[config.mk]
export PLATFORM = asap7
export DESIGN_NAME = mem_burst_reader
export DESIGN_NICKNAME = d
export VERILOG_FILES = /design/src/rtl/mem_burst_reader.sv
export SDC_FILE = /design/constraint.sdc
export NUM_CORES = 1
export LEC_CHECK = 0
export BUFFER_PORTS_ARGS = -buffer_cell BUFx4_ASAP7_75t_R
export CORE_AREA = 1 1 12.6 12.8
export CORNER = TC
export CTS_BUF_LIST = BUFx8_ASAP7_75t_R
export DETAILED_ROUTE_END_ITERATION = 7
export DIE_AREA = 0 0 13.6 13.8
export PLACE_DENSITY = 0.68
export REMOVE_ABC_BUFFERS = 1
export SYNTH_ARGS = -nofsm -noshare
export SYNTH_HDL_FRONTEND = slang
export SYNTH_SLANG_ARGS = --single-unit
[constraint.sdc]
# times in ps, capacitances in fF
create_clock -name clk -period 850 [get_ports clk]
set_input_delay 42.5 -clock clk [delete_from_list [all_inputs] [get_ports clk]]
set_output_delay 42.5 -clock clk [all_outputs]
set_load 0.5 [all_outputs]
[src/rtl/mem_burst_reader.sv]
// mem_burst_reader: streams an inclusive address range out of a synchronous memory
// through a 2-entry output FIFO with valid/ready backpressure.
module mem_burst_reader #(
  parameter int DATA_W = 8,
  parameter int ADDR_W = 10
) (
  input  logic              clk,
  input  logic              rst,
  input  logic              start,
  input  logic [ADDR_W-1:0] start_addr,
  input  logic [ADDR_W-1:0] stop_addr,
  output logic              busy,
  output logic              done,
  output logic              mem_rd_en,
  output logic [ADDR_W-1:0] mem_addr,
  input  logic [DATA_W-1:0] mem_rd_data,
  output logic              out_valid,
  input  logic              out_ready,
  output logic [DATA_W-1:0] out_data,
  output logic [ADDR_W-1:0] out_addr,
  output logic              out_last
);
  typedef enum logic [1:0] {IDLE, READ, DRAIN} state_t;
  state_t state, state_n;
  logic [ADDR_W-1:0] cur_addr, stop_q, pend_addr;
  logic              desc, pend, pend_last;
  logic [DATA_W-1:0] fd [2];
  logic [ADDR_W-1:0] fa [2];
  logic [1:0]        fl;
  logic              wp, rp;
  logic [1:0]        cnt;
  logic              pop, rd, last_rd;
  assign out_valid = cnt != 2'd0;
  assign pop       = out_valid && out_ready;
  // A word popped this cycle frees its slot, so back-to-back reads keep one word per cycle.
  assign rd        = state == READ && (cnt - {1'b0, pop} + {1'b0, pend}) < 2'd2;
  assign last_rd   = cur_addr == stop_q;
  assign mem_rd_en = rd;
  assign mem_addr  = cur_addr;
  assign busy      = state != IDLE;
  assign out_data  = out_valid ? fd[rp] : '0;
  assign out_addr  = out_valid ? fa[rp] : '0;
  assign out_last  = out_valid && fl[rp];
  always_comb begin
    state_n = state == IDLE ? (start ? READ : IDLE)
            : state == READ ? (rd && last_rd ? DRAIN : READ)
            : (pop && out_last ? IDLE : DRAIN);
  end
  always_ff @(posedge clk) begin
    if (rst) begin
      state     <= IDLE;
      cur_addr  <= '0;
      stop_q    <= '0;
      desc      <= 1'b0;
      pend      <= 1'b0;
      pend_addr <= '0;
      pend_last <= 1'b0;
      wp        <= 1'b0;
      rp        <= 1'b0;
      cnt       <= 2'd0;
      done      <= 1'b0;
    end else begin
      state <= state_n;
      done  <= state == DRAIN && pop && out_last;
      if (state == IDLE && start) begin
        cur_addr <= start_addr;
        stop_q   <= stop_addr;
        desc     <= start_addr > stop_addr;
      end else if (rd && !last_rd) begin
        cur_addr <= desc ? cur_addr - 1'b1 : cur_addr + 1'b1;
      end
      pend      <= rd;
      pend_addr <= cur_addr;
      pend_last <= last_rd;
      if (pend) wp <= ~wp;
      if (pop) rp <= ~rp;
      cnt <= cnt + {1'b0, pend} - {1'b0, pop};
    end
  end
  // Storage needs no reset: nothing is visible while cnt is zero.
  always_ff @(posedge clk) begin
    if (pend) begin
      fd[wp] <= mem_rd_data;
      fa[wp] <= pend_addr;
      fl[wp] <= pend_last;
    end
  end
endmodule

## After elaboration in Yosys (flattened, before gate mapping)

Memories as Yosys holds them, arrays and structs flattened. A register that Yosys moved wholly into a read port is not among the register bits.
Index checks and enable logic that the tools add are counted.

- Muxes and demuxes: 21
- Equality and inequality tests: 3
- Bitwise gates (word level): 2
- $add $sub $neg: 6
- Reduce and logical (&&, ||, !) cells: 15
- Order comparisons: 5

Operators with widths:

| operator | number |
|---|---|
| $mux W10 | 4 |
| $add A10 B1 Y10 const B | 1 |
| $eq A10 B10 Y1 | 1 |
| $gt A10 B10 Y1 | 1 |
| $logic_and A1 B1 Y1 | 10 |
| $mux W1 | 10 |
| $sub A10 B1 Y10 const B | 1 |
| $mux W2 | 4 |
| $mux W8 | 1 |
| $reduce_bool A2 Y1 | 3 |
| $add A2 B1 Y2 | 2 |
| $lt A1 B2 Y1 const B | 2 |
| $sub A2 B1 Y2 | 2 |
| $bwmux W2 | 1 |
| $eq A2 B1 Y1 const B | 1 |
| $eq A2 B2 Y1 const B | 1 |
| $logic_not A2 Y1 | 1 |
| $lt A2 B2 Y1 const B | 1 |
| $not A1 Y1 | 2 |
| $demux W1 S1 | 1 |
| $ge A1 B1 Y1 const B | 1 |
| $logic_not A1 Y1 | 1 |

- Bits of input ports: 32
- RAM bits: 36
- Memories kept: 2
- Flip-flop bits (word level): 42
- Output and inout port bits: 33
- Logic and storage cells: 66

Memories:

| memory | words | bits a word | read ports | clocked after Yosys merged registers in | write ports | line | source |
|---|---|---|---|---|---|---|---|
| fa | 2 | 10 | 1 | 1 | 1 | 28 | `logic [ADDR_W-1:0] fa [2];` |
| fd | 2 | 8 | 1 | 1 | 1 | 27 | `logic [DATA_W-1:0] fd [2];` |

## Depth between registers and ports, before layout

Gate-level depths: netlist of run 1.

- Depth in word-level cells: 10
- Mapped depth: 9
- Mapped depth without buffers: 7

## Worst setup path before layout of run 1

OpenSTA, ideal clock, no wires.

- Path type: register -> register
- Start: reg desc
- End: reg cur_addr[8] (netlist: mem_addr[8])
- Period minus slack after synthesis: 334.6 ps
- Library setup time: 20.3 ps
- Data arrival time: 314.4 ps
- Buffers on the path: 0
- Slack: 515.4 ps
- Data required time: 829.7 ps
- Cell stages (with the launch flop): 8
- Cells stage by stage: DFFHQNx1 INVx1 FAx1 OR2x2 OR5x1 OA21x2 XNOR2x2 AO221x2

- Cells in the longest elaborated chain, start to end: 3

Ends and longest elaborated chain:

| what | line | source |
|---|---|---|
| start, declared | 26 | `logic desc, pend, pend_last;` |
| start signal, assigned | 68 | `desc <= start_addr > stop_addr;` |
| $mux W10 | 70 | `cur_addr <= desc ? cur_addr - 1'b1 : cur_addr + 1'b1;` |
| $mux W10 | 69 | `end else if (rd && !last_rd) begin` |
| $mux W10 | 65 | `if (state == IDLE && start) begin` |
| end signal, assigned | 66 | `cur_addr <= start_addr;` |
| end signal, assigned | 70 |  |
| end, declared | 25 | `logic [ADDR_W-1:0] cur_addr, stop_q, pend_addr;` |

No other way between the ends. The select of a mux whose other input is x is not followed.
A chain may end at the register's enable or synchronous reset.

## Worst setup path in the final report of run 1

Ends and elaborated chain as after synthesis.

==> results of run 1 <==
-- through the flow --
stage,total power (uW),instance area (um^2)
after floorplan,237,58.7
after global placement,256,67.9
after detailed placement,257,67.9
after CTS,339,70.1
after global routing,348,70.1
final,337,70.1
-- logic make-up (layout without fill, tap and decap cells) --
kind of cell	Yosys count	after routing	synth area share
AND/OR/NAND/NOR	154	154	0.229
AO/OA/AOI/OAI	133	133	0.248
buffers and inverters	88	130	0.0882
flip-flops	79	79	0.372
XOR/XNOR	22	22	0.0569
adder cells (fa/ha/maj)	2	2	0.00541
-- worst register-to-register path: cells and delay by family (launching register included) --
kind | cells | stage delay [ps]
flops | 1 | 92
simple gates | 2 | 92
buf+inv | 1 | 66
fa+ha+maj | 1 | 63
compound gates | 2 | 51
xor+xnor | 1 | 28
-- cell type report --
class                      count  area (um^2)  area share
tap                           86         2.51      0.0358
clock inverter                 5        0.408     0.00583
multi-input combinational    311         33.5       0.478
inverter                      49         2.20      0.0314
timing repair buffer          66         6.71      0.0957
sequential                    79         23.0       0.329
clock buffer                  10         1.75      0.0250
-- synthesized netlist by cell type (4+ instances only) --
cell	number	share of area
XNOR2x2_ASAP7_75t_R	22	0.057
AND4x1_ASAP7_75t_R	11	0.018
DFFHQNx1_ASAP7_75t_R	79	0.37
OR3x1_ASAP7_75t_R	4	0.0056
OAI21x1_ASAP7_75t_R	8	0.015
BUFx2_ASAP7_75t_R	34	0.040
INVx1_ASAP7_75t_R	48	0.034
OA211x2_ASAP7_75t_R	38	0.072
AOI211x1_ASAP7_75t_R	5	0.014
NOR2x1_ASAP7_75t_R	25	0.035
OA21x2_ASAP7_75t_R	26	0.043
AND5x1_ASAP7_75t_R	6	0.011
OR2x2_ASAP7_75t_R	4	0.0056
NAND2x1_ASAP7_75t_R	51	0.072
AND2x2_ASAP7_75t_R	21	0.030
AOI21x1_ASAP7_75t_R	15	0.028
AO21x1_ASAP7_75t_R	26	0.037
AND3x1_ASAP7_75t_R	23	0.032
-- layout by cell type (no fill, tap or decap), types with 2 or more instances in the layout --
cell / netlist / final
AND2x2_ASAP7_75t_R: 21 / 21
AND3x1_ASAP7_75t_R: 23 / 23
AND4x1_ASAP7_75t_R: 11 / 11
AND5x1_ASAP7_75t_R: 6 / 6
AO21x1_ASAP7_75t_R: 26 / 26
AO221x1_ASAP7_75t_R: 2 / 2
AO22x1_ASAP7_75t_R: 2 / 2
AO32x1_ASAP7_75t_R: 2 / 2
AOI211x1_ASAP7_75t_R: 5 / 5
AOI21x1_ASAP7_75t_R: 15 / 15
AOI221x1_ASAP7_75t_R: 3 / 3
BUFx3_ASAP7_75t_R: 1 / 2
BUFx4_ASAP7_75t_R: 0 / 64
BUFx8_ASAP7_75t_R: 0 / 10
DFFHQNx1_ASAP7_75t_R: 79 / 79
INVx1_ASAP7_75t_R: 48 / 48
INVx3_ASAP7_75t_R: 0 / 2
INVx5_ASAP7_75t_R: 1 / 3
NAND2x1_ASAP7_75t_R: 51 / 51
NAND3x1_ASAP7_75t_R: 3 / 3
NOR2x1_ASAP7_75t_R: 25 / 25
OA211x2_ASAP7_75t_R: 38 / 38
OA21x2_ASAP7_75t_R: 26 / 26
OAI21x1_ASAP7_75t_R: 8 / 8
OR2x2_ASAP7_75t_R: 4 / 4
OR3x1_ASAP7_75t_R: 4 / 4
OR4x1_ASAP7_75t_R: 3 / 3
XNOR2x2_ASAP7_75t_R: 22 / 22
-- power by group through the flow --
stage          registers, uW  clock network, uW  logic [uW]
2_1_floorplan            170                  0        67.1
3_3_place_gp             172                  0        84.5
3_5_place_dp             172                  0        85.3
4_1_cts                  168               84.8        85.8
5_1_grt                  169               88.4        90.1
6_report                 168               83.6        85.6
-- flip-flops by register name (all words and copies together), names as in the netlist, named ones only --
name / flops
pend_addr: 10
done: 1
rp: 1
wp: 1
fd: 16
pend_last: 1
cnt: 2
fa: 20
pend: 1
desc: 1
fl: 2
state: 2
stop_q: 10
mem_addr: 10
-- worst min-delay path by stage --
stage	startpoint	to	cells after the start	slack [ps]
final	mem_rd_data[3]	fd[0][3]$_DFFE_PP_	2	17
after global routing	mem_rd_data[3]	fd[0][3]$_DFFE_PP_	2	14
after CTS	mem_rd_data[2]	fd[0][2]$_DFFE_PP_	2	16
after detailed placement	fl[0]$_DFFE_PP_	fl[0]$_DFFE_PP_	1	55
after global placement	fl[0]$_DFFE_PP_	fl[0]$_DFFE_PP_	1	55
after floorplan	rst	state[0]$_SDFF_PP0_	1	37
-- per-layer routing --
metal  share of wire  wire, um
M7                 0         0
M6                 0         0
M5             0.031        35
M4             0.084        96
M3              0.47       533
M2              0.42       472
==> key figures, run 1 <==
Synth
  – Post-synthesis sequential element count: 79
  – Count of distinct cell types in the synthesized netlist: 39
  – Leading register cell type out of synthesis: DFFHQNx1_ASAP7_75t_R
  – Netlist area before placement: 62.0 um^2
  – Post-Synthesis Cells: 478
  – Fraction of the yosys area taken by sequential cells: 0.372
  – Async SR Flop Fraction: 0
  – Number of warnings issued by yosys: 1
  – Mean instance size in the synthesized netlist: 0.130 um^2

Job
  – Max-Cap Viols: 0

Global route
  – Maximum number of pins on one net before global-route repair: 37
  – M4 Usage GRT: 0.0257
  – M2 global-route usage: 0.178
  – Remaining Overflow, GRT: 0
  – Global-route usage over all layers: 0.0763
  – Most Used Layer, Global Route: M2
  – Global-route wire length before repair: 1850 um
  – Vias in the first global route: 3958
  – M3 Resource Use GR: 0.143

STA
  – Final worst slack: 446 ps
  – Highest Clock Rate: 2470 MHz
  – Setup repair after global routing missed its margin: no
  – Final period utilization: 0.476
  – Final count of negative-setup-slack endpoints: 0
  – Clk_skew: 3.12 ps
  – Max_slew headroom: 0.251
  – Hold violation total from the final report: 0
  – Slew at the pin with the worst max-slew slack: 240 ps
  – Final max-slew violation count: 0
  – Total Negative Setup Slacks: 0 ps
  – Post-layout min period: 404 ps
  – Post-Route Hold Slack: 17.3 ps

Floorplan
  – Core box area: 134 um^2
  – Initial standard-cell utilization of the core: 0.462
  – Die extent in y: 13.8 um
  – Cell Rows: 43
  – I/O pin count: 65
  – Width of the die: 13.6 um
  – Die area: 188 um^2

Final layout
  – Final #Nets: 549
  – Final std cells w/o fill: 606
  – Area growth from synthesis to layout: 13.1%
  – Filler Cells Inserted: 702
  – Share of final-layout standard cells stronger than drive strength 1: 0.383
  – Antenna cell count: 0
  – Utilization after layout: 0.522

Power
  – Portion of total power attributed to the clock network: 0.248
  – Areal power density over the cells: 4810 mW/mm^2
  – Design internal power: 241 uW
  – Reg power frac: 0.498
  – Net switching power of the design: 96.0 uW
  – Sw Ratio: 0.285
  – Combinational share of power: 0.254
  – Worst VDD drop: 1.43 mV
  – Static Leakage: 0.0622 uW

Setup path
  – Sort of element at the start of the critical path: flip-flop
  – Buffers plus inverters on the worst setup path: 1
  – Req. time, crit path: 892 ps
  – Destination of the worst register-to-register timing path: mem_addr[8]$_SDFFE_PP0P_
  – Worst path cell trace: INVx1 > FAx1 > OR2x2 > OR5x1 > OA21x2 > XNOR2x2 > AO221x2
  – WP data arrival: 447 ps
  – Depth of the critical timing path with buffers and inverters included: 7
  – Type of the worst setup path: reg -> reg
  – Type of destination of the critical path: flip-flop
  – Reg2Reg Setup Slack: 446 ps
  – Source of the critical timing path: desc$_SDFFE_PP0P_
  – Worst-path fanout max: 13
  – Worst-case reg-to-reg path depth: 7
  – Slowest stage cell on the critical path: DFFHQNx1_ASAP7_75t_R
  – Largest stage delay, worst path: 92 ps
  – Reg2Reg Launch Point: desc$_SDFFE_PP0P_
  – Capturing instance or port of the critical path: mem_addr[8]$_SDFFE_PP0P_
  – Category of cells accounting for the largest share of critical-path delay: flip-flops

Routing
  – DRT Pass-1 Iters: 4
  – DR iter-0 viols: 92
  – # DRC: 0
  – Remaining number of nets flagged by the antenna check after routing: 0
  – DR vias/cell: 7.01
  – WL final: 1140 um
  – Total vias in the final route: 4248
  – Detail-routed net length per standard cell: 1.88 um

Clock tree
  – Post-CTS setup-driven buffer insertion count: 0
  – CTS-repair resized insts: 0
  – CTS Sinks: 79
  – Root cell of the clock tree: BUFx8_ASAP7_75t_R
  – Source-to-sink clock delay at the later pin of the worst-skew pair: 54 ps
  – Clock edge transition at the registers on the reported setup and hold paths: 17 ps
  – TritonCTS clock tree: done
  – CTS buffer count: 9
  – Cts-stage hold buffer count: 0
  – Clock tree buffer depth: 2
  – Max H-tree Level: 3

Placement
  – Placed cell count: 591
  – HPWL after DPL: 822 um
  – Port Buf Inserts: 64
  – Pre-CTS setup slack: 446 ps
  – GP Congestion: 0.548

Status
  – Status: finished, final reports clean

Min path
  – Worst min-delay path class: in -> reg
No activity file was read; power rests on OpenSTA's default activity.
==> run 2: changes to the inputs <==
ABC_AREA = 1   (was not set)
CORE_AREA = 1 1 12.7 12.9   (was 1 1 12.6 12.8)
DIE_AREA = 0 0 13.7 13.9   (was 0 0 13.6 13.8)
PLACE_DENSITY = 0.71   (was 0.68)
clock period = 335 ps   (was 850 ps; I/O delays follow)
==> run 2 against run 1 <==
  * Synthesized cell count rose by 3.6%
  * Die area is 1.5% higher
  * Combinational power grew to 2.8 times the previous value
  * Wire length shrank 6.5%
  * Non-clock buffer count is 14 higher
  * Clock skew fell by 0.46 ps
  * Register-to-register slack worse by 400 ps
  * Flip-flop and latch count unchanged
  * Sequential share of layout area shrank 1.5 points
  * Critical path depth is 2 lower
  * Worst setup slack lost 410 ps
  * Via count decreased by 4.6%
  * Critical path type is now reg -> out
==> key figures, run 2 <==
Status
  – Status: finished, final reports clean

Routing
  – Detail-routed net length per standard cell: 1.64 um
  – DR vias/cell: 6.24
  – Total vias in the final route: 4053
  – DR iter-0 viols: 48
  – Wire length the detailed router placed on M2: 459 um
  – Total length of routed M3 wires: 490 um
  – # DRC: 0
  – Remaining number of nets flagged by the antenna check after routing: 0
  – WL M4: 82 um
  – DRT Pass-1 Iters: 2
  – WL final: 1060 um

Placement
  – HPWL after DPL: 809 um
  – Port Buf Inserts: 64
  – Post-place instance area: 70.6 um^2
  – Pre-CTS setup slack: 47.2 ps
  – GP Congestion: 0.542

Setup path
  – Largest stage delay, worst path: 78 ps
  – Type of the worst setup path: reg -> out
  – Req. time, crit path: 318 ps
  – Buffers plus inverters on the worst setup path: 3
  – Sort of element at the start of the critical path: flip-flop
  – WP data arrival: 281 ps
  – Worst path cell trace: AND2x2 > INVx1 > BUFx3 > OA211x2 > BUFx4
  – Type of destination of the critical path: primary output
  – Category of cells accounting for the largest share of critical-path delay: flip-flops
  – Worst-path fanout max: 20
  – Slowest stage cell on the critical path: DFFHQNx1_ASAP7_75t_R

STA
  – Final max-slew violation count: 0
  – Post-layout min period: 298 ps
  – Slew at the pin with the worst max-slew slack: 113 ps
  – Setup repair after global routing missed its margin: no
  – Clk_skew: 2.66 ps
  – Hold violation total from the final report: 0
  – Total Negative Setup Slacks: 0 ps
  – Final worst slack: 37.3 ps
  – Final period utilization: 0.889
  – Final count of negative-setup-slack endpoints: 0
  – Max_slew headroom: 0.647
  – Highest Clock Rate: 3360 MHz

Final layout
  – Register area: 23.0 um^2
  – Max FFs per register: 20
  – Top flop regs: fa (20), fd (16)
  – Non-Filler Cell Area, Final: 73.4 um^2
  – Area growth from synthesis to layout: 16.4%
  – Share of final-layout standard cells stronger than drive strength 1: 0.362
  – Antenna cell count: 0
  – Filler Cells Inserted: 717
  – Most frequent standard cell in the layout excluding fill and tap cells: DFFHQNx1_ASAP7_75t_R
  – Register name with the most flops: fa
  – Final #Nets: 592
  – Total area of multi-input combinational cells: 34.4 um^2
  – Top library cells by usage in the layout, fill and taps aside: DFFHQNx1_ASAP7_75t_R, BUFx4_ASAP7_75t_R, INVx1_ASAP7_75t_R, NAND2x1_ASAP7_75t_R, AO21x1_ASAP7_75t_R

Synth
  – Async SR Flop Fraction: 0
  – Number of warnings issued by yosys: 1
  – Count of distinct cell types in the synthesized netlist: 30
  – Cell taking the most area after synthesis: DFFHQNx1_ASAP7_75t_R
  – Portion of synthesized cell area occupied by the leading cell type: 0.365
  – Most frequent cells after synthesis: DFFHQNx1_ASAP7_75t_R, INVx1_ASAP7_75t_R, NAND2x1_ASAP7_75t_R
  – Mean instance size in the synthesized netlist: 0.127 um^2
  – Leading register cell type out of synthesis: DFFHQNx1_ASAP7_75t_R
  – Fraction of the yosys area taken by sequential cells: 0.365
  – Largest cells by area after synthesis: DFFHQNx1_ASAP7_75t_R, NAND2x1_ASAP7_75t_R, AOI21x1_ASAP7_75t_R, AO21x1_ASAP7_75t_R, NOR2x1_ASAP7_75t_R
  – Leading cell type by number of instances after synthesis: DFFHQNx1_ASAP7_75t_R
  – Post-Synthesis Cells: 495
  – Post-synthesis sequential element count: 79
  – Netlist area before placement: 63.0 um^2

Clock tree
  – CTS-repair resized insts: 0
  – Source-to-sink clock delay at the later pin of the worst-skew pair: 54 ps
  – CTS Sinks: 79
  – Clock edge transition at the registers on the reported setup and hold paths: 16 ps
  – Max H-tree Level: 3
  – Clock tree buffer depth: 2
  – CTS buffer count: 9
  – Root cell of the clock tree: BUFx8_ASAP7_75t_R
  – TritonCTS clock tree: done

Min path
  – Worst min-delay path class: in -> reg

Floorplan
  – Die extent in y: 13.9 um
  – I/O pin count: 65
  – Width of the die: 13.7 um
  – Initial standard-cell utilization of the core: 0.466
  – Die area: 190 um^2
  – Core box area: 135 um^2
  – Cell Rows: 43

Global route
  – Maximum number of pins on one net before global-route repair: 37
  – Global-route wire length before repair: 1770 um
  – Vias in the first global route: 3876
  – Remaining Overflow, GRT: 0
  – Global-route usage over all layers: 0.0710

Power
  – Final Total Pwr: 850 uW
  – Static Leakage: 0.0666 uW
  – Areal power density over the cells: 11600 mW/mm^2
  – Worst VDD drop: 3.90 mV

Job
  – Max-Cap Viols: 0
## run 2: cell count changes after synthesis, sizes merged, moves of 11 or more
cell,before,now
INV,49,73
AOI21,15,35
NOR2,25,41
XOR2,0,16
OAI21,8,22
AO21,26,39
OA211,38,25
BUF,39,27
AND2,21,10
## run 2: kinds of logic (layout without fill, tap and decap cells)
family	Yosys count	in the layout	share of synthesized area
buffers and inverters	100	169	0.0890
AO/OA/AOI/OAI	142	142	0.245
adder cells (fa/ha/maj)	4	4	0.00948
flip-flops	79	79	0.365
XOR/XNOR	30	30	0.0763
AND/OR/NAND/NOR	140	140	0.215
## run 2: repair_timing
item / 4_1_cts / 5_1_grt
hold buffers: 8 / 0
setup buffers: 0 / 0
hold endpoints to repair: 8 / 0
## run 2: final cells by class
class | count | share of cell area
multi-input combinational | 316 | 0.469
inverter | 73 | 0.0465
timing repair buffer | 80 | 0.107
clock inverter | 6 | 0.00596
sequential | 79 | 0.314
tap | 86 | 0.0342
clock buffer | 10 | 0.0238
## run 2: routing by layer
metal	up-vias	part of all wire	global-route usage
M6	0	0	0
M5	0	0.028	0.0293
M1	1721	-	-
M3	151	0.46	0.136
M4	33	0.077	0.0252
M7	-	0	0
M2	2148	0.43	0.158
## run 2: where the power goes
part	switching (uW)	internal [uW]
Sequential	35.8	360
Combinational	117	125
Clock	104	108
Total	257	593
## run 2: path summary, 6_finish.rpt
check	startpoint	to	slack, ps	depth (start not counted)
setup / recovery	cnt[0]$_SDFF_PP0_	out_addr[3]	37	5
hold / removal	stop_addr[0]	stop_q[0]$_SDFFE_PP0P_	4	2
setup reg to reg	cnt[0]$_SDFF_PP0_	mem_addr[8]$_SDFFE_PP0P_	45	10
hold reg to reg	pend_addr[7]$_SDFF_PP0_	fa[0][7]$_DFFE_PP_	50	1
## run 2: metrics by stage
step	hold slack, ps	instances	util
2_1_floorplan	11.5	468	-
3_3_place_gp	52.5	626	0.522
3_5_place_dp	52.8	626	0.522
4_1_cts	1.85	650	0.542
5_1_grt	1.32	650	0.542
6_report	3.84	650	0.542
==> run 3: changes to the inputs <==
CORE_AREA = 3 3 14.7 14.9   (was 1 1 12.7 12.9)
DIE_AREA = 0 0 17.7 17.9   (was 0 0 13.7 13.9)
PLACE_DENSITY = 0.68   (was 0.71)
clock period = 340 ps   (was 335 ps; I/O delays follow)
==> run 3 against run 2 <==
  * Via count fell by 0.64%
  * Power shrank 2.7%
  * Die area is 66% higher
  * Cell count grew 0.15%
  * Non-clock buffer count up 1
  * Highest routed layer unchanged
==> key figures, run 3 (synthesis results as in run 2) <==
Status
  – Status: finished, final reports clean

Floorplan
  – Core box area: 135 um^2
  – Die area: 317 um^2
  – Width of the die: 17.7 um
  – Cell Rows: 43
  – Die extent in y: 17.9 um
  – Initial standard-cell utilization of the core: 0.466
  – I/O pin count: 65

Setup path
  – Worst path cell trace: AND2x2 > INVx1 > BUFx3 > OA211x2 > BUFx4
  – Category of cells accounting for the largest share of critical-path delay: flip-flops
  – Type of destination of the critical path: primary output
  – Depth of the critical timing path with buffers and inverters included: 5
  – Buffers plus inverters on the worst setup path: 3
  – Largest stage delay, worst path: 78 ps
  – Type of the worst setup path: reg -> out
  – Slowest stage cell on the critical path: DFFHQNx1_ASAP7_75t_R
  – Req. time, crit path: 323 ps
  – Sort of element at the start of the critical path: flip-flop
  – Reg2Reg Setup Slack: 51 ps
  – WP data arrival: 281 ps
  – Source of the critical timing path: cnt[0]$_SDFF_PP0_
  – Capturing instance or port of the critical path: out_addr[7]
  – Worst-case reg-to-reg path depth: 10
  – Destination of the worst register-to-register timing path: mem_addr[8]$_SDFFE_PP0P_
  – Reg2Reg Launch Point: cnt[0]$_SDFF_PP0_
  – Worst-path fanout max: 20

Global route
  – Global-route wire length before repair: 1880 um
  – Remaining Overflow, GRT: 0
  – Global-route usage over all layers: 0.0454
  – Maximum number of pins on one net before global-route repair: 37
  – Vias in the first global route: 3873

STA
  – Clk_skew: 3.08 ps
  – Hold violation total from the final report: 0
  – Total Negative Setup Slacks: 0 ps
  – Final max-slew violation count: 0
  – Slew at the pin with the worst max-slew slack: 116 ps
  – Setup repair after global routing missed its margin: no
  – Final period utilization: 0.877
  – Final worst slack: 41.7 ps
  – Post-layout min period: 298 ps
  – Highest Clock Rate: 3350 MHz
  – Final count of negative-setup-slack endpoints: 0
  – Max_slew headroom: 0.637

Clock tree
  – CTS buffer count: 9
  – Max H-tree Level: 3
  – Clock edge transition at the registers on the reported setup and hold paths: 16 ps
  – TritonCTS clock tree: done
  – Post-CTS setup-driven buffer insertion count: 0
  – Clock tree buffer depth: 2
  – Source-to-sink clock delay at the later pin of the worst-skew pair: 54 ps
  – CTS Sinks: 79
  – CTS-repair resized insts: 0
  – Cts-stage hold buffer count: 8
  – Root cell of the clock tree: BUFx8_ASAP7_75t_R

Routing
  – WL M4: 148 um
  – DR iter-0 viols: 107
  – Remaining number of nets flagged by the antenna check after routing: 0
  – DRT Pass-1 Iters: 4
  – Total length of routed M3 wires: 495 um
  – DR vias/cell: 6.19
  – # DRC: 0
  – Total vias in the final route: 4027
  – WL final: 1180 um
  – Highest routed metal layer: M5
  – Wire length the detailed router placed on M2: 503 um
  – Detail-routed net length per standard cell: 1.82 um

Final layout
  – Area growth from synthesis to layout: 16.4%
  – Max FFs per register: 20
  – Final #Nets: 593
  – Top flop regs: fa (20), fd (16)
  – Antenna cell count: 0
  – Most frequent standard cell in the layout excluding fill and tap cells: DFFHQNx1_ASAP7_75t_R
  – Filler Cells Inserted: 729
  – Top library cells by usage in the layout, fill and taps aside: DFFHQNx1_ASAP7_75t_R, BUFx4_ASAP7_75t_R, INVx1_ASAP7_75t_R, NAND2x1_ASAP7_75t_R, AO21x1_ASAP7_75t_R
  – Share of final-layout standard cells stronger than drive strength 1: 0.363
  – Register name with the most flops: fa

Min path
  – Worst min-delay path class: in -> reg

Job
  – Max-Cap Viols: 0

Power
  – Static Leakage: 0.0665 uW
  – Worst VDD drop: 3.68 mV
  – Areal power density over the cells: 11300 mW/mm^2

Placement
  – Port Buf Inserts: 64
  – GP Congestion: 0.540
  – Pre-CTS setup slack: 51.1 ps
  – HPWL after DPL: 943 um
[run 3: cell count changes in the layout (fill, tap and decap cells not counted)]
cell	before	now
INVx5_ASAP7_75t_R	3	2
INVx4_ASAP7_75t_R	0	1
BUFx8_ASAP7_75t_R	10	9
INVx2_ASAP7_75t_R	13	14
BUFx3_ASAP7_75t_R	7	8
[run 3: where the power goes]
part	internal [uW]	switching, uW
Combinational	124	116
Clock	97.0	100
Sequential	354	34.9
Total	575	251
[run 3: area by class of cell]
cell class              count  area (um^2)  share of cell area
flip-flops and latches     79         23.0               0.314
clock buffers               9         1.57              0.0215
multi-input cells         316         34.4               0.469
well taps                  86         2.51              0.0342
inverters                  73         3.41              0.0465
repair buffers             81         7.96               0.109
clock inverters             7        0.481             0.00656
[run 3: worst reg2reg max path, stage by stage (launching register included)]
cell and delay [ps]:
DFFHQNx1_ASAP7_75t_R 76, INVx2_ASAP7_75t_R 23, NOR3x2_ASAP7_75t_R 20, NOR2x2_ASAP7_75t_R 18
INVx2_ASAP7_75t_R 11, NAND2x2_ASAP7_75t_R 14, AOI21x1_ASAP7_75t_R 21, AOI21x1_ASAP7_75t_R 17
BUFx3_ASAP7_75t_R 42, AOI21x1_ASAP7_75t_R 21, AOI21x1_ASAP7_75t_R 14
[run 3: worst min-delay path by stage]
stage	slack (ps)	startpoint	depth (start not counted)	end
2_1_floorplan	12	rst	1	desc$_SDFFE_PP0P_
3_3_place_gp	53	pend_addr[6]$_SDFF_PP0_	1	fa[0][6]$_DFFE_PP_
3_5_place_dp	53	pend_addr[2]$_SDFF_PP0_	1	fa[0][2]$_DFFE_PP_
4_1_cts	3	stop_addr[0]	2	stop_q[0]$_SDFFE_PP0P_
5_1_grt	3	stop_addr[0]	2	stop_q[0]$_SDFFE_PP0P_
6_report	5	stop_addr[0]	2	stop_q[0]$_SDFFE_PP0P_
[run 3: stage by stage]
| step | util | power (uW) | hold WS, ps | cell area, um^2 | std cells |
|---|---|---|---|---|---|
| floorplan | - | 585 | 11.7 | 60.8 | 468 |
| global placement | 0.522 | 636 | 52.6 | 70.7 | 627 |
| detailed placement | 0.522 | 639 | 53.0 | 70.7 | 627 |
| CTS | 0.542 | 832 | 3.37 | 73.4 | 651 |
| global route | 0.542 | 854 | 2.74 | 73.4 | 651 |
| finish | 0.542 | 826 | 5.13 | 73.4 | 651 |
[run 3: per-layer routing]
| layer | vias to the layer above | GRT usage |
|---|---|---|
| M1 | 1723 | - |
| M2 | 2134 | 0.0986 |
| M3 | 145 | 0.0800 |
| M4 | 25 | 0.0300 |
| M5 | 0 | 0.0145 |
| M6 | 0 | 0 |
| M7 | - | 0 |
